**src/rtl/keyed_access_ctrl.sv**
```systemverilog
// keyed_access_ctrl: serial-key unlock followed by a one-command-at-a-time flow sequencer.
// Optional macro LOCKOUT_EN: lock the key decoder after MAX_FAIL consecutive key mismatches.
//
// Key decoder
//   state      | meaning
//   KS_KEY     | collecting key bits, keyIdx = next bit to compare
//   KS_MODESEL | key matched, next ValidCmd selects Mode
//   KS_ACTIVE  | unlocked, sticky until Reset
// Flow FSM
//   state      | meaning
//   FS_IDLE    | waiting for a command (only while unlocked)
//   FS_RD_MEM  | memory read strobe
//   FS_WR_MEM  | memory write strobe
//   FS_SAMPLE  | operand/result sampling
//   FS_TX      | transfer running, waits for TransferDone or timeout

module keyed_access_ctrl #(
    parameter int                 KEY_LEN     = 4,
    parameter logic [KEY_LEN-1:0] KEY_PATTERN = 4'b0101,
    parameter int                 TIMEOUT     = 255,
    parameter int                 MAX_FAIL    = 3
) (
    input  logic Clk,
    input  logic Reset,
    input  logic ValidCmd,
    input  logic InputKey,
    input  logic RW,
    input  logic TransferDone,
    output logic Active,
    output logic Mode,
    output logic Busy,
    output logic AccessMem,
    output logic RWMem,
    output logic SampleData,
    output logic TransferData,
    output logic KeyError,
    output logic TxTimeout,
    output logic KeyLocked
);

    localparam int IW = (KEY_LEN > 1) ? $clog2(KEY_LEN) : 1;
    localparam int CW = (TIMEOUT > 0) ? $clog2(TIMEOUT + 1) : 1;
    localparam logic [IW-1:0] IDX_LAST = IW'(KEY_LEN - 1);
    localparam logic [CW-1:0] TX_LAST  = (TIMEOUT > 0) ? CW'(TIMEOUT - 1) : '0;

    generate
        if (KEY_LEN < 1 || MAX_FAIL < 1) begin : gBadParams
            $error("keyed_access_ctrl: KEY_LEN and MAX_FAIL must be >= 1");
        end
    endgenerate

    typedef enum logic [1:0] {
        KS_KEY,
        KS_MODESEL,
        KS_ACTIVE
    } keyState_t;

    typedef enum logic [2:0] {
        FS_IDLE,
        FS_RD_MEM,
        FS_WR_MEM,
        FS_SAMPLE,
        FS_TX
    } flowState_t;

    keyState_t       keyState, keyNxt;
    logic [IW-1:0]   keyIdx, idxNxt;
    logic            modeReg, modeNxt;
    logic            keyErrReg, keyErrNxt;
    logic            keyLockedInt;
    logic            decodeEn;

    flowState_t      flowState, flowNxt;
    logic [CW-1:0]   txCnt, txCntNxt;
    logic            txToReg, txToNxt;

`ifdef LOCKOUT_EN
    localparam int FW = $clog2(MAX_FAIL + 1);
    logic [FW-1:0]   failCnt, failCntNxt;
    logic            lockReg, lockNxt;

    assign keyLockedInt = lockReg;
`else
    assign keyLockedInt = 1'b0;
`endif

    // A locked decoder behaves as if ValidCmd never arrives.
    assign decodeEn = ValidCmd & ~keyLockedInt;

    always_comb begin
        keyNxt    = keyState;
        idxNxt    = keyIdx;
        modeNxt   = modeReg;
        keyErrNxt = 1'b0;
`ifdef LOCKOUT_EN
        failCntNxt = failCnt;
        lockNxt    = lockReg;
`endif
        case (keyState)
            KS_KEY: begin
                if (decodeEn) begin
                    if (InputKey == KEY_PATTERN[keyIdx]) begin
                        if (keyIdx == IDX_LAST) begin
                            keyNxt = KS_MODESEL;
                            idxNxt = '0;
`ifdef LOCKOUT_EN
                            failCntNxt = '0;
`endif
                        end else begin
                            idxNxt = keyIdx + IW'(1);
                        end
                    end else begin
                        idxNxt    = '0;
                        keyErrNxt = 1'b1;
`ifdef LOCKOUT_EN
                        failCntNxt = failCnt + FW'(1);
                        if (failCnt == FW'(MAX_FAIL - 1)) lockNxt = 1'b1;
`endif
                    end
                end
            end
            KS_MODESEL: begin
                if (decodeEn) begin
                    modeNxt = InputKey;
                    keyNxt  = KS_ACTIVE;
                end
            end
            default: ;
        endcase
    end

    always_comb begin
        flowNxt  = flowState;
        txCntNxt = txCnt;
        txToNxt  = 1'b0;
        case (flowState)
            FS_IDLE: begin
                if (ValidCmd && keyState == KS_ACTIVE) begin
                    if (modeReg) flowNxt = RW ? FS_WR_MEM : FS_RD_MEM;
                    else         flowNxt = FS_SAMPLE;
                end
            end
            FS_RD_MEM: flowNxt = FS_SAMPLE;
            FS_WR_MEM: flowNxt = FS_IDLE;
            FS_SAMPLE: flowNxt = FS_TX;
            FS_TX: begin
                // TransferDone is checked before the timeout so a late completion still wins.
                if (TransferDone) begin
                    flowNxt  = FS_IDLE;
                    txCntNxt = '0;
                end else if (TIMEOUT != 0 && txCnt == TX_LAST) begin
                    flowNxt  = FS_IDLE;
                    txCntNxt = '0;
                    txToNxt  = 1'b1;
                end else if (txCnt != '1) begin
                    txCntNxt = txCnt + CW'(1);
                end
            end
            default: flowNxt = FS_IDLE;
        endcase
    end

    always_ff @(posedge Clk) begin
        if (Reset) begin
            keyState  <= KS_KEY;
            keyIdx    <= '0;
            modeReg   <= 1'b0;
            keyErrReg <= 1'b0;
            flowState <= FS_IDLE;
            txCnt     <= '0;
            txToReg   <= 1'b0;
`ifdef LOCKOUT_EN
            failCnt   <= '0;
            lockReg   <= 1'b0;
`endif
        end else begin
            keyState  <= keyNxt;
            keyIdx    <= idxNxt;
            modeReg   <= modeNxt;
            keyErrReg <= keyErrNxt;
            flowState <= flowNxt;
            txCnt     <= txCntNxt;
            txToReg   <= txToNxt;
`ifdef LOCKOUT_EN
            failCnt   <= failCntNxt;
            lockReg   <= lockNxt;
`endif
        end
    end

    assign Active       = (keyState == KS_ACTIVE);
    assign Mode         = modeReg;
    assign Busy         = (flowState != FS_IDLE);
    assign AccessMem    = (flowState == FS_RD_MEM) || (flowState == FS_WR_MEM);
    assign RWMem        = (flowState == FS_WR_MEM);
    assign SampleData   = (flowState == FS_SAMPLE);
    assign TransferData = (flowState == FS_TX);
    assign KeyError     = keyErrReg;
    assign TxTimeout    = txToReg;
    assign KeyLocked    = keyLockedInt;

endmodule
```
**config.mk**
```make
export PLATFORM = ihp-sg13g2
export DESIGN_NAME = keyed_access_ctrl
export DESIGN_NICKNAME = d
export VERILOG_FILES = /design/src/rtl/keyed_access_ctrl.sv
export SDC_FILE = /design/constraint.sdc
export NUM_CORES = 1
export LEC_CHECK = 0
export BUFFER_PORTS_ARGS = -buffer_cell sg13g2_buf_2
export CORE_MARGIN = 30
export CORE_UTILIZATION = 40
export CTS_CLUSTER_DIAMETER = 50
export DETAILED_ROUTE_END_ITERATION = 10
export PLACE_DENSITY = 0.72
export SLEW_MARGIN = 0
export SYNTH_ARGS = -nofsm -noshare
export SYNTH_HDL_FRONTEND = slang
export SYNTH_SLANG_ARGS = --single-unit
```
**constraint.sdc**
```tcl
create_clock -name Clk -period 1.2 [get_ports Clk]
set_clock_uncertainty 0.2 [all_clocks]
set_input_delay 0.06 -clock Clk [delete_from_list [all_inputs] [get_ports Clk]]
set_output_delay 0.06 -clock Clk [all_outputs]
set_load 0.02 [all_outputs]
```
**ihp-sg13g2_excerpts/config.mk**
```make
# From ihp-sg13g2/config.mk (excerpt)
# A value set with ?= is a default, which the design's own settings replace.
export DONT_USE_CELLS += \
sg13g2_lgcp_1 \
sg13g2_sighold \
sg13g2_slgcp_1 \
sg13g2_dfrbp_2
export CORE_MARGIN ?= 17.5
export PLACE_DENSITY ?= 0.65
export MIN_ROUTING_LAYER    ?= Metal2
export MAX_ROUTING_LAYER    ?= Metal5
```
**ihp-sg13g2_excerpts/tech.lef**
```lef
# From ihp-sg13g2/lef/sg13g2_tech.lef (excerpt)
LAYER Metal1
  TYPE ROUTING ;
  DIRECTION HORIZONTAL ;
  PITCH 0.42 ;
  WIDTH 0.16 ;
END Metal1
LAYER Metal2
  TYPE ROUTING ;
  DIRECTION VERTICAL ;
  PITCH 0.48 ;
  WIDTH 0.20 ;
END Metal2
LAYER Metal3
  TYPE ROUTING ;
  DIRECTION HORIZONTAL ;
  PITCH 0.42 ;
  WIDTH 0.20 ;
END Metal3
LAYER Metal4
  TYPE ROUTING ;
  DIRECTION VERTICAL ;
  PITCH 0.48 ;
  WIDTH 0.20 ;
END Metal4
LAYER Metal5
  TYPE ROUTING ;
  DIRECTION HORIZONTAL ;
  PITCH 0.42 ;
  WIDTH 0.20 ;
END Metal5
# From ihp-sg13g2/lef/sg13g2_stdcell.lef (excerpt)
SITE CoreSite
  CLASS CORE ;
  SIZE 0.48 BY 3.78 ;
END CoreSite
```
**ihp-sg13g2_excerpts/setRC.tcl**
```tcl
# From ihp-sg13g2/setRC.tcl (excerpt)
# Resistance in kohm and capacitance in pF, per um of wire. Final timing uses extracted values instead.
set_layer_rc -layer Metal2 -resistance 2.53519E-03 -capacitance 1.69121E-04
set_layer_rc -layer Metal3 -resistance 1.54329E-03 -capacitance 1.82832E-04
set_layer_rc -layer Metal4 -resistance 6.31424E-04 -capacitance 1.66454E-04
set_layer_rc -layer Metal5 -resistance 6.84051E-04 -capacitance 8.57431E-05
set_wire_rc -signal -resistance 2.07259E-03 -capacitance 1.73072E-04
set_wire_rc -clock -resistance 2.48603E-03 -capacitance 1.44812E-04
```
**ihp-sg13g2_excerpts/cells.lib**
```liberty
/* Excerpt of the cell library that the flow read, with its values unchanged. It holds, for a
   selection of cell families, the type with the most total area after synthesis of run 1. Some
   cells of the worst setup path after synthesis of run 1 are included. Some of that path's arcs
   have their delay table, in full. Of an arc's conditions, only those that set its delay on the
   path are kept. Everything else is left out. */
/* ihp-sg13g2/lib/sg13g2_stdcell_typ_1p20V_25C.lib */
library (sg13g2_stdcell_typ_1p20V_25C) {
  delay_model : table_lookup;
  capacitive_load_unit (1,pf);
  leakage_power_unit : "1pW";
  time_unit : "1ns";
  voltage_unit : "1V";
  input_threshold_pct_fall : 50;
  input_threshold_pct_rise : 50;
  nom_temperature : 25;
  nom_voltage : 1.2;
  output_threshold_pct_fall : 50;
  output_threshold_pct_rise : 50;
  slew_lower_threshold_pct_fall : 20;
  slew_lower_threshold_pct_rise : 20;
  slew_upper_threshold_pct_fall : 80;
  slew_upper_threshold_pct_rise : 80;
  operating_conditions (sg13g2_stdcell_typ_1p20V_25C) {
    process : 1;
    temperature : 25;
    voltage : 1.2;
  }
  lu_table_template (TIMING_DELAY_7x7ds1) {
    variable_1 : input_net_transition;
    variable_2 : total_output_net_capacitance;
  }
  cell (sg13g2_a21o_1) {
    area : 12.7008;
    pin (X) {
      direction : "output";
      function : "((A1*A2)+B1)";
      max_capacitance : 0.3;
      timing () {
        related_pin : "B1";
        timing_sense : positive_unate;
        timing_type : combinational;
        when : "(A1 * !A2)";
        cell_rise (TIMING_DELAY_7x7ds1) {
          index_1 ("0.0186, 0.0966, 0.174, 0.3294, 0.6408, 1.263, 2.5074");
          index_2 ("0.001, 0.0234, 0.039, 0.0648, 0.108, 0.18, 0.3");
          values ( \
            "0.0528939, 0.119182, 0.162454, 0.234033, 0.353477, 0.552233, 0.883901", \
            "0.0869486, 0.154797, 0.198204, 0.269648, 0.389098, 0.588219, 0.919637", \
            "0.1082, 0.178382, 0.221807, 0.293328, 0.412742, 0.611809, 0.94361", \
            "0.137853, 0.21279, 0.256154, 0.327663, 0.447181, 0.64617, 0.977618", \
            "0.178423, 0.263195, 0.306937, 0.377996, 0.497731, 0.696729, 1.02797", \
            "0.22932, 0.331993, 0.376173, 0.446838, 0.56613, 0.765371, 1.09687", \
            "0.294517, 0.42102, 0.470715, 0.5439, 0.663556, 0.86313, 1.19448" \
          );
        }
      }
    }
    pin (A1) {
      direction : "input";
      capacitance : 0.00271758;
      rise_capacitance : 0.00270998;
      fall_capacitance : 0.00272519;
    }
    pin (A2) {
      direction : "input";
      capacitance : 0.00280734;
      rise_capacitance : 0.00285139;
      fall_capacitance : 0.00276328;
    }
    pin (B1) {
      direction : "input";
      capacitance : 0.00263163;
      rise_capacitance : 0.00269596;
      fall_capacitance : 0.00256731;
    }
  }
  cell (sg13g2_a21oi_1) {
    area : 9.072;
    cell_leakage_power : 114.477;
    pin (Y) {
      direction : "output";
      function : "!((A1*A2)+B1)";
      max_capacitance : 0.3;
    }
    pin (A1) {
      direction : "input";
      capacitance : 0.00301392;
      rise_capacitance : 0.00298592;
      fall_capacitance : 0.00304192;
    }
    pin (A2) {
      direction : "input";
      capacitance : 0.00304949;
      rise_capacitance : 0.00309582;
      fall_capacitance : 0.00300316;
    }
    pin (B1) {
      direction : "input";
      capacitance : 0.00287829;
      rise_capacitance : 0.0029488;
      fall_capacitance : 0.00280779;
    }
  }
  cell (sg13g2_dfrbpq_1) {
    area : 48.9888;
    cell_leakage_power : 510.516;
    pin (Q) {
      direction : "output";
      function : "IQ";
      max_capacitance : 0.3;
    }
    pin (CLK) {
      direction : "input";
      capacitance : 0.00276968;
      rise_capacitance : 0.00296935;
      fall_capacitance : 0.00253673;
    }
    pin (D) {
      direction : "input";
      capacitance : 0.00141962;
      rise_capacitance : 0.00140953;
      fall_capacitance : 0.00142972;
    }
    pin (RESET_B) {
      direction : "input";
      capacitance : 0.00508666;
      rise_capacitance : 0.00509659;
      fall_capacitance : 0.00507838;
    }
    ff (IQ,IQN) {
      clear : "RESET_B'";
      clocked_on : "CLK";
      next_state : "D";
    }
  }
  cell (sg13g2_nand2_1) {
    area : 7.2576;
    cell_leakage_power : 81.2456;
    pin (Y) {
      direction : "output";
      function : "!(A*B)";
      max_capacitance : 0.3;
    }
    pin (A) {
      direction : "input";
      capacitance : 0.00288593;
      rise_capacitance : 0.00292764;
      fall_capacitance : 0.00284422;
    }
    pin (B) {
      direction : "input";
      capacitance : 0.00297812;
      rise_capacitance : 0.00309603;
      fall_capacitance : 0.0028602;
    }
  }
  cell (sg13g2_nand4_1) {
    area : 10.8864;
    pin (Y) {
      direction : "output";
      function : "!(A*B*C*D)";
      max_capacitance : 0.3;
      timing () {
        related_pin : "A";
        timing_sense : negative_unate;
        timing_type : combinational;
        cell_fall (TIMING_DELAY_7x7ds1) {
          index_1 ("0.0186, 0.0966, 0.174, 0.3294, 0.6408, 1.263, 2.5074");
          index_2 ("0.001, 0.0234, 0.039, 0.0648, 0.108, 0.18, 0.3");
          values ( \
            "0.0571422, 0.23621, 0.358715, 0.560983, 0.899797, 1.46363, 2.40448", \
            "0.0832838, 0.269501, 0.392465, 0.595222, 0.934148, 1.49842, 2.43911", \
            "0.101703, 0.302745, 0.426483, 0.629321, 0.968394, 1.53301, 2.47339", \
            "0.128065, 0.362824, 0.492718, 0.69756, 1.03638, 1.60097, 2.54196", \
            "0.166688, 0.458366, 0.607765, 0.829731, 1.17673, 1.74079, 2.68016", \
            "0.222943, 0.598115, 0.783269, 1.04512, 1.43144, 2.02012, 2.9652", \
            "0.306275, 0.798252, 1.03454, 1.36326, 1.83016, 2.50546, 3.51282" \
          );
        }
      }
    }
    pin (A) {
      direction : "input";
      capacitance : 0.00287103;
      rise_capacitance : 0.00290247;
      fall_capacitance : 0.00283958;
    }
    pin (B) {
      direction : "input";
      capacitance : 0.00301034;
      rise_capacitance : 0.00310698;
      fall_capacitance : 0.00291369;
    }
    pin (C) {
      direction : "input";
      capacitance : 0.00302907;
      rise_capacitance : 0.00313842;
      fall_capacitance : 0.00291972;
    }
    pin (D) {
      direction : "input";
      capacitance : 0.00299934;
      rise_capacitance : 0.00312127;
      fall_capacitance : 0.00287742;
    }
  }
  cell (sg13g2_or4_1) {
    area : 14.5152;
    pin (X) {
      direction : "output";
      function : "(A+B+C+D)";
      max_capacitance : 0.3;
      timing () {
        related_pin : "C";
        timing_sense : positive_unate;
        timing_type : combinational;
        cell_fall (TIMING_DELAY_7x7ds1) {
          index_1 ("0.0186, 0.0966, 0.174, 0.3294, 0.6408, 1.263, 2.5074");
          index_2 ("0.001, 0.0234, 0.039, 0.0648, 0.108, 0.18, 0.3");
          values ( \
            "0.166238, 0.252877, 0.294672, 0.356589, 0.454799, 0.615515, 0.882243", \
            "0.191865, 0.279143, 0.320768, 0.382448, 0.481033, 0.642073, 0.908289", \
            "0.213231, 0.301363, 0.343039, 0.405562, 0.50387, 0.664672, 0.931329", \
            "0.247228, 0.338341, 0.380683, 0.443769, 0.542969, 0.704174, 0.971078", \
            "0.297217, 0.393971, 0.437515, 0.501449, 0.600507, 0.762731, 1.03029", \
            "0.365647, 0.474943, 0.520786, 0.586176, 0.686071, 0.84759, 1.11574", \
            "0.463388, 0.592386, 0.643482, 0.712625, 0.816076, 0.978397, 1.24595" \
          );
        }
      }
    }
    pin (A) {
      direction : "input";
      capacitance : 0.00258785;
      rise_capacitance : 0.00260102;
      fall_capacitance : 0.00257468;
    }
    pin (B) {
      direction : "input";
      capacitance : 0.00249715;
      rise_capacitance : 0.00253225;
      fall_capacitance : 0.00246206;
    }
    pin (C) {
      direction : "input";
      capacitance : 0.00246439;
      rise_capacitance : 0.00251537;
      fall_capacitance : 0.00241342;
    }
    pin (D) {
      direction : "input";
      capacitance : 0.00238229;
      rise_capacitance : 0.00248657;
      fall_capacitance : 0.00227801;
    }
  }
}
```
After elaboration in Yosys (flattened, before gate mapping). Index checks and enable logic that the tools add are counted. Widths: inputs -> output; s select.

Register bits: 18. Logic and storage cells: 63.

Add/subtract/negate cells: 2. $lt $le $gt $ge: 1. Eq/ne operators: 16. Muxes and demuxes: 20. Bitwise gates (word level): 3. Reductions and logical operators: 14.

Operators with widths (number): $mux 8 (3); $mux 2 (8); $pmux 3 s4 (1); $ne 2x2->1 const B (5); $mux 3 (3); $add 8x1->8 const B (1); $eq 8x8->1 const B (1); $ne 8x8->1 const B (1); $reduce_and 2->1 (4); $eq 3x2->1 const B (2); $reduce_bool 3->1 (2); $reduce_or 3->1 (2); $reduce_and 5->1 (1); $eq 2x2->1 const B (2); $pmux 2 s2 (1); $eq 3x1->1 const B (1); $eq 3x3->1 const B (1); $logic_not 3->1 (1); $lt 2x3->1 const B (1); $mux 1 (3); $ne 3x2->1 const B (1); $not 1->1 (3); $add 2x1->2 const B (1); $bmux 1 s2 (1); other kinds (6) (6).

Longest topological paths before layout. Gate-level depths: netlist of run 1.

Depth in word-level cells: 6. Mapped depth: 6.

Worst setup path after synthesis of run 1. Ideal clock, no wire load.

Path kind: register to register. From: register txCnt[0]. To: register txCnt[1]. Setup time: 0.117 ns. Arrival time: 0.868 ns. Required time: 0.883 ns. Path slack: 0.015 ns. Stages on the path, launching flop included: 6. Path buffers: 0. Period minus slack after synthesis: 1.185 ns. Cell sequence: dfrbpq_1 > nand4_1 > or4_1 > a21oi_2 > a21o_1 > a21o_1.

Cells in the longest elaborated chain, start to end: 4. Elaborated cells on any way between the ends: 8.

RTL lines: start, declared (RTL line 74) `logic [CW-1:0] txCnt, txCntNxt;`; start signal, assigned (RTL line 182) `txCnt <= txCntNxt;`; $add 8x1->8 (RTL line 156) `txCntNxt = txCnt + CW'(1);`; $mux 8 (RTL line 155) `end else if (txCnt != '1) begin`; $mux 8 (RTL line 151) `end else if (TIMEOUT != 0 && txCnt == TX_LAST) begin`; $mux 8 (RTL line 148) `if (TransferDone) begin`.

Parallel ways exist; a longest one is shown, timed or not. The select of a mux whose other input is x is not followed. A chain may end at the register's enable or synchronous reset.

Worst setup path in the final report of run 1.
From: register txCnt[1]. To: register txCnt[1].

The elaborated chain is that of the path after synthesis.

Cells and area after synthesis of run 1, for the excerpt's cell types.
Cells by type: dfrbpq_1 (number 18, area 881.8 sq um); a21oi_1 (number 15, area 136.1 sq um); nand2_1 (number 11, area 79.8 sq um); nand4_1 (number 3, area 32.7 sq um); or4_1 (number 2, area 29.0 sq um); a21o_1 (number 2, area 25.4 sq um); types not in the excerpt (23) (number 64, area 604.2 sq um); all cells (number 115, area 1789.0 sq um).

Slew, load and delay along the worst setup path after synthesis of run 1. Ideal clock, no wire load.

Path kind: register to register. Launch clock arrival: 0.0000 ns.

Arc by arc: dfrbpq_1 (timing arc CLK to Q, edges rise to rise, input transition 0.0000 ns, fanout 8, load 0.0250 pF, cell delay 0.2170 ns, output arrival 0.2170 ns); nand4_1 (timing arc A to Y, edges rise to fall, input transition 0.1096 ns, fanout 3, load 0.0077 pF, cell delay 0.1432 ns, output arrival 0.3601 ns); or4_1 (timing arc C to X, edges fall to fall, input transition 0.1315 ns, fanout 3, load 0.0118 pF, cell delay 0.2436 ns, output arrival 0.6038 ns); a21oi_2 (timing arc A2 to Y, edges fall to rise, input transition 0.0705 ns, fanout 3, load 0.0091 pF, cell delay 0.0938 ns, output arrival 0.6975 ns); a21o_1 (timing arc B1 to X, edges rise to rise, input transition 0.0671 ns, fanout 1, load 0.0028 pF, cell delay 0.0796 ns, output arrival 0.7772 ns); a21o_1 (timing arc A2 to X, edges rise to rise, input transition 0.0293 ns, fanout 1, load 0.0014 pF, cell delay 0.0905 ns, output arrival 0.8677 ns).

Arrival time: 0.8677 ns. Required time: 0.8831 ns. Path slack: 0.0154 ns.

==> metrics.md, run 1 <==
| Metric | Value |
|---|---|
| Final worst-path cycle share | `1.071` |
| CTS max path bufs | `2` |
| CP arrival | `1160 ps` |
| Clk sinks | `18` |
| Yosys cell types | `29` |
| Commonest non-fill, non-tap cell in the layout | `buf_1` |
| Ratio of cells with drive above 1 in the final layout | `0.1921` |
| Clock share of power | `0.202` |
| Ranking of synthesized cells by area | `dfrbpq_1 49%, a21oi_1 7.6%, nand2_1 4.5%` |
| Combinational share of power | `0.051` |
| Antenna diodes | `0` |
| Initial Util | `0.4203` |
| Io pins | `16` |
| VDD IR max | `roughly 3.3 mV` |
| Port bufs | `14` |
| Crit Path Category | `register to register` |
| Switching Share | `0.1501` |
| First-pass GRT wire length | `~5600 um` |
| Grt ovf | `0` |
| Avg WL per Cell | `21.56 um` |
| Core Area | `roughly 4300 um2` |
| FMAX | `just under 800 MHz` |
| Failing checks | `setup timing` |
| Leak Pwr | `between 0.1 and 0.15 uW` |
| Routed WL | `3817 um` |
| Chip width | `around 130 um` |
| Synth-to-Final Area Change | `31.85%` |
| Ys Warns | `1` |
| Status | `complete, but fails checks` |
| Die height | `about 130 um` |
| Max-fanout violation count | `0` |
| Post-Route Setup TNS | `-276.6 ps` |
| Critical path endpoint category | `register` |
| Hold Path Depth | `5` |
| Initial antenna violation count | `0` |
| GRT Util Overall | `0.03168` |
| Worst skew pair latency | `about 190 ps` |
| RSZ-0062 raised after global routing | `yes` |
| Root buf cell | `buf_2` |
| Vias in the first global route | `927` |
| Mapped Avg Cell Area | `about 16 um2` |
| NumNets Final | `around 180` |
| Pin count of the biggest net entering global routing | `9` |
| Worst Hold Class | `primary input to register` |
| Hold Slack | `around 56 ps` |
| Tapcell Cnt | `0` |
| Fill cell count | `between 200 and 300` |
| DP HPWL | `between 2000 and 3000 um` |
| Area leader, netlist | `dfrbpq_1` |
| Clock transition at path regs | `~50 ps` |
| Via count | `991` |
| Die Area | `16,100 um2` |
| Layout Cell Area excl Fill | `between 2000 and 2500 um2` |
| Number of CTS-inserted buffers | `5` |
| Yosys reg bits | `18` |
| Final Wtd Congestion | `0.4834` |
| H-Tree Level Count | `2` |
| TritonCTS clock tree | `done` |
| Largest fanout on the critical path | `3` |
| Switching power | `163.3 uW` |
| DRC violations left | `0` |
| Seq/Total Area, Yosys | `0.4929` |
| Most frequent cells in the layout | `20 x buf_1, 19 x buf_2, 18 x tiehi, 15 x dfrbpq_1, 13 x a21oi_1` |
| DRT antenna net count | `0` |
| R2R depth | `5` |
| Top-area cell type share of the netlist area | `0.4929` |
| Power per cell area | `approximately 460 nW/um2` |
| Worst Tran Pin Value | `209.9 ps` |
| Final setup vio count | `7` |
| Slew headroom | `0.9163` |
| Slew Viols, Final | `0` |
| Via/cell ratio | `roughly 5.6` |
| PnR worst setup slack | `-84.90 ps` |
| Max Cap Viol | `0` |
| Number of iterations in the first detailed-routing pass | `4` |
| Minimum clock period | `about 1300 ps` |
| Final-report hold violation count | `0` |
| Worst EP required | `roughly 1100 ps` |
| Initial DRC count | `92` |
| Non-filler cells, final | `~180` |
| Sequential share of power | `0.747` |
| Setup crit start kind | `register` |
| Mapped Area | `1789 um2` |
| Synthesized instance count | `around 120` |
| Placed cell count | `~160` |
| Placed Area | `2132 um2` |
| Internal power | `between 900 and 1000 uW` |
| Util after Layout | `0.5541` |
| Site Rows | `17` |
[worst paths after layout]
path                          startpoint                      to  slack, ps
hold / removal                     Reset   txCnt[6]$_SDFFE_PP0P_         60
setup reg to reg   txCnt[1]$_SDFFE_PP0P_   txCnt[1]$_SDFFE_PP0P_        -80
setup / recovery   txCnt[1]$_SDFFE_PP0P_   txCnt[1]$_SDFFE_PP0P_        -80
hold reg to reg   keyIdx[0]$_SDFFE_PP0P_  keyIdx[0]$_SDFFE_PP0P_        120
[registers in the layout, summed over array words and instances, names as in the netlist]
signal	cells
KeyError	1
Mode	1
TxTimeout	1
flowState	3
keyIdx	2
keyState	2
txCnt	8
[per-stage QoR]
step | total power (uW) | setup WS, ps
after global placement | 865.0 | 11.73
after CTS | 1092 | 0.6867
after detailed placement | 866.2 | -38.86
final | 1088 | -84.90
after floorplan | 850.7 | 15.42
after global routing | 1125 | -91.15
[cell usage after synthesis]
cell type   n
buf_2       1
nor3_1      2
a22oi_1     1
tielo       1
a21oi_2     2
a21o_1      2
o21ai_1     8
nand2b_1    7
nor3_2      1
and2_1      4
a21oi_1    15
nand3_1     6
nor2b_1     8
nor2_1      8
xnor2_1     1
nor4_1      1
dfrbpq_1   18
or3_1       1
nand4_1     3
nand3b_1    1
mux2_2      1
and3_1      1
or3_2       1
nand2_1    11
and4_1      1
or4_1       2
tiehi       1
inv_1       4
buf_1       2
[per-layer routing]
layer | up-vias | GRT usage | wire (um)
Metal5 | - | 0 | 0
Metal4 | 0 | 0 | 147
Metal3 | 47 | 0.04806 | 1471
Metal2 | 427 | 0.08254 | 2199
Metal1 | 517 | - | -
[repair_timing]
action	in CTS	in global routing
endpoints found under the hold margin	16	0
hold buffers	6	0
endpoints found under the setup margin	7	8
pin swaps	2	7
setup buffers	2	4
resized for setup	3	6
[power groups by stage]
stage          logic (uW)  clock network, uW  registers [uW]
2_1_floorplan        24.3                  0             826
3_3_place_gp         39.4                  0             826
3_5_place_dp         40.4                  0             826
4_1_cts              52.2                229             812
5_1_grt              60.5                254             810
6_report             55.4                220             813
[cell type report]
type | instances | area (um2) | area share
clock buffers | 5 | 45.36 | 0.01923
clock inverters | 2 | 10.89 | 0.004615
inverters | 4 | 21.77 | 0.009231
multi-input cells | 88 | 870.9 | 0.3692
flip-flops and latches | 18 | 887.2 | 0.3762
tie cells | 19 | 137.9 | 0.05846
repair buffers | 41 | 384.7 | 0.1631
[worst max-delay path: stages (launching register included)]
cell      delay, ps
dfrbpq_2        210
nand4_1         150
or4_1           290
a21oi_2         110
a21o_1          100
a21o_1          110
[kinds of logic after synthesis]
family / after synthesis / synth area share
AOI/OAI and AO/OA: 28 / 0.1531
xor gates and xnor gates: 1 / 0.008114
buffers and inverters: 7 / 0.02536
DFF: 18 / 0.4929
muxes: 1 / 0.01116
other: 2 / 0.008114
and+or+nand+nor: 58 / 0.3012
Power figures use the tool's default switching activity.
==> run 2: changes to the inputs <==
ABC_AREA = 1   (was not set)
==> metrics.md, run 2 <==
| Metric | Value |
|---|---|
| Final Wtd Congestion | `0.4890` |
| TritonCTS clock tree | `done` |
| Slew Viols, Final | `0` |
| Crit Path Category | `register to register` |
| Io pins | `16` |
| DRC violations left | `0` |
| Power per cell area | `around 500 nW/um2` |
| Slowest CP cell | `dfrbpq_2` |
| Port bufs | `14` |
| Avg WL per Cell | `around 19 um` |
| Critical path endpoint category | `register` |
| Hold Slack | `slightly above 100 ps` |
| Delay of the slowest critical-path stage | `200 ps` |
| Leak Pwr | `0.1476 uW` |
| Root buf cell | `buf_2` |
| Via count | `around 990` |
| Worst EP required | `approximately 1100 ps` |
| DP HPWL | `roughly 2800 um` |
| Cell family with most CP delay | `simple AND/OR/NAND/NOR gates` |
| Clk sinks | `18` |
| Antenna diodes | `0` |
| NumNets Final | `197` |
| Fill cell count | `~290` |
| Number of iterations in the first detailed-routing pass | `4` |
| Synthesized instance count | `about 140` |
| First-pass GRT wire length | `5392 um` |
| FMAX | `just over 800 MHz` |
| Ys Warns | `1` |
| CP arrival | `1110 ps` |
| Worst Hold Class | `register to register` |
| Clock share of power | `0.180` |
| Ratio of cells with drive above 1 in the final layout | `0.2513` |
| Grt ovf | `0` |
| Area occupied by multi-input gates | `~850 um2` |
| Switching power | `roughly 220 uW` |
| Critical Path, Cell by Cell | `nand2_2 > nor2_2 > nand3_1 > buf_1 > nor2_2 > nor2_2 > a21oi_1 > nor2_2` |
| Worst Tran Pin Value | `around 180 ps` |
| Final worst-path cycle share | `1.024` |
| Count leader, synth | `nand2_1` |
| Mapped Area | `between 1500 and 2000 um2` |
| Combinational share of power | `0.114` |
| Internal power | `between 900 and 1000 uW` |
| Setup crit start kind | `register` |
| Slew headroom | `0.9283` |
| Tapcell Cnt | `0` |
| Status | `complete, but fails checks` |
| Final setup vio count | `6` |
| Max reg flops | `8` |
| Minimum clock period | `roughly 1200 ps` |
| Biggest register | `txCnt` |
| CP most frequent cell | `nor2_2` |
| CTS max path bufs | `2` |
| VDD IR max | `4.808 mV` |
| Initial DRC count | `53` |
| Sequential share of power | `0.705` |
| Storage cell area | `889.1 um2` |
| Initial antenna violation count | `0` |
| Synth-to-Final Area Change | `25.68%` |
| Post-Route Setup TNS | `-99.40 ps` |
| Mapped Avg Cell Area | `approximately 14 um2` |
| RSZ-0062 raised after global routing | `yes` |
| Die Area | `~17,000 um2` |
| Yosys cell types | `21` |
| Ys flop type | `dfrbpq_1` |
| Die height | `~130 um` |
| Ranking of synthesized cells by area | `dfrbpq_1 47%, nand2_1 8.1%, a21oi_1 5.8%` |
| Largest fanout on the critical path | `5` |
| Layout Cell Area excl Fill | `roughly 2400 um2` |
| Placed Area | `2152 um2` |
| Largest regs | `txCnt: 8 flops, flowState: 3 flops` |
| CP Buf/Inv Count | `1` |
| Switching Share | `0.1818` |
| Failing checks | `setup timing` |
| Top-area cell type share of the netlist area | `0.4691` |
| DRT antenna net count | `0` |
| Vias in the first global route | `between 900 and 1,000` |
| Setup WS pre-CTS | `-9.197 ps` |
| Initial Util | `0.4053` |
| Via/cell ratio | `5.168` |
| Pin count of the biggest net entering global routing | `9` |
| Yosys reg bits | `18` |
| GRT Util Overall | `0.03023` |
| Seq/Total Area, Yosys | `0.4691` |
| Clock transition at path regs | `~50 ps` |
| Core Area | `4638 um2` |
| Routed WL | `roughly 3500 um` |
| Number of CTS-inserted buffers | `5` |
| Chip width | `around 130 um` |
| H-Tree Level Count | `2` |
| Commonest non-fill, non-tap cell in the layout | `inv_1` |
| Worst skew pair latency | `around 190 ps` |
| Site Rows | `18` |
| Util after Layout | `0.5094` |
| Max-fanout violation count | `0` |
| Max Cap Viol | `0` |
| Most frequent cells after synthesis | `21 x nand2_1, 19 x inv_1, 18 x dfrbpq_1` |
| Final-report hold violation count | `0` |
| Most frequent cells in the layout | `21 x inv_1, 20 x nand2_1, 20 x buf_2, 18 x tiehi, 14 x dfrbpq_1` |
| PnR worst setup slack | `-29.09 ps` |
| Area leader, netlist | `dfrbpq_1` |
run 2: changes by cell type in the layout (fill, tap and decap cells not counted), sizes merged, moves of 6 or more:
cell,before,now
buf,40,30
inv,6,25
nand2,11,29
nand3,6,12
nor2,8,20
nor2b,8,2
run 2: path summary, 6_finish.rpt:
kind	from	end	slack [ps]	cells after the start
worst max-delay path	txCnt[0]$_SDFFE_PP0P_	txCnt[2]$_SDFFE_PP0P_	-30	8
worst min-delay path	txCnt[7]$_SDFFE_PP0P_	txCnt[7]$_SDFFE_PP0P_	100	2
worst max register to register	txCnt[0]$_SDFFE_PP0P_	txCnt[2]$_SDFFE_PP0P_	-30	8
worst min register to register	txCnt[7]$_SDFFE_PP0P_	txCnt[7]$_SDFFE_PP0P_	100	2
run 2: cells by family after synthesis:
kind of cell,after synthesis,synth area share
other,2,0.007722
AOI/OAI and AO/OA,17,0.08398
buffers and inverters,25,0.08012
and+or+nand+nor,77,0.3591
DFF,18,0.4691
run 2: cell type report:
cell class	count	area share
clock buffers	5	0.01920
repair buffers	30	0.1229
multi-input cells	94	0.3610
tie cells	19	0.05837
inverters	23	0.05760
flip-flops and latches	18	0.3763
clock inverters	2	0.004608
run 2: power groups by stage:
stage	registers, uW	clock network, uW	logic [uW]
3_3_place_gp	848	0	122
3_5_place_dp	849	0	126
2_1_floorplan	851	0	76.7
4_1_cts	835	227	137
5_1_grt	835	250	152
6_report	836	214	135
run 2: worst min-delay path, delay by kind of cell (launching register included):
family          cells  cell delay [ps]
compound gates      1               50
flops               1              190
simple gates        1               30
run 2: what timing repair did:
| action | CTS | global route |
|---|---|---|
| setup endpoints to repair | 6 | 10 |
| hold buffers | 5 | 0 |
| pin swaps | 1 | 6 |
| gates resized for setup | 4 | 6 |
| setup buffers | 3 | 4 |
| hold endpoints to repair | 13 | 0 |
run 2: per-layer routing:
layer | GRT usage | routed length [um] | vias to the layer above
Metal3 | 0.04719 | 1454 | 25
Metal2 | 0.07716 | 1990 | 425
Metal1 | - | - | 537
Metal5 | 0 | 0 | -
Metal4 | 0 | 93 | 0
run 2: through the flow:
stage	instances	power [uW]
final	191	1185
after detailed placement	173	975.3
after floorplan	156	927.9
after global routing	191	1236
after CTS	188	1199
after global placement	173	970.0
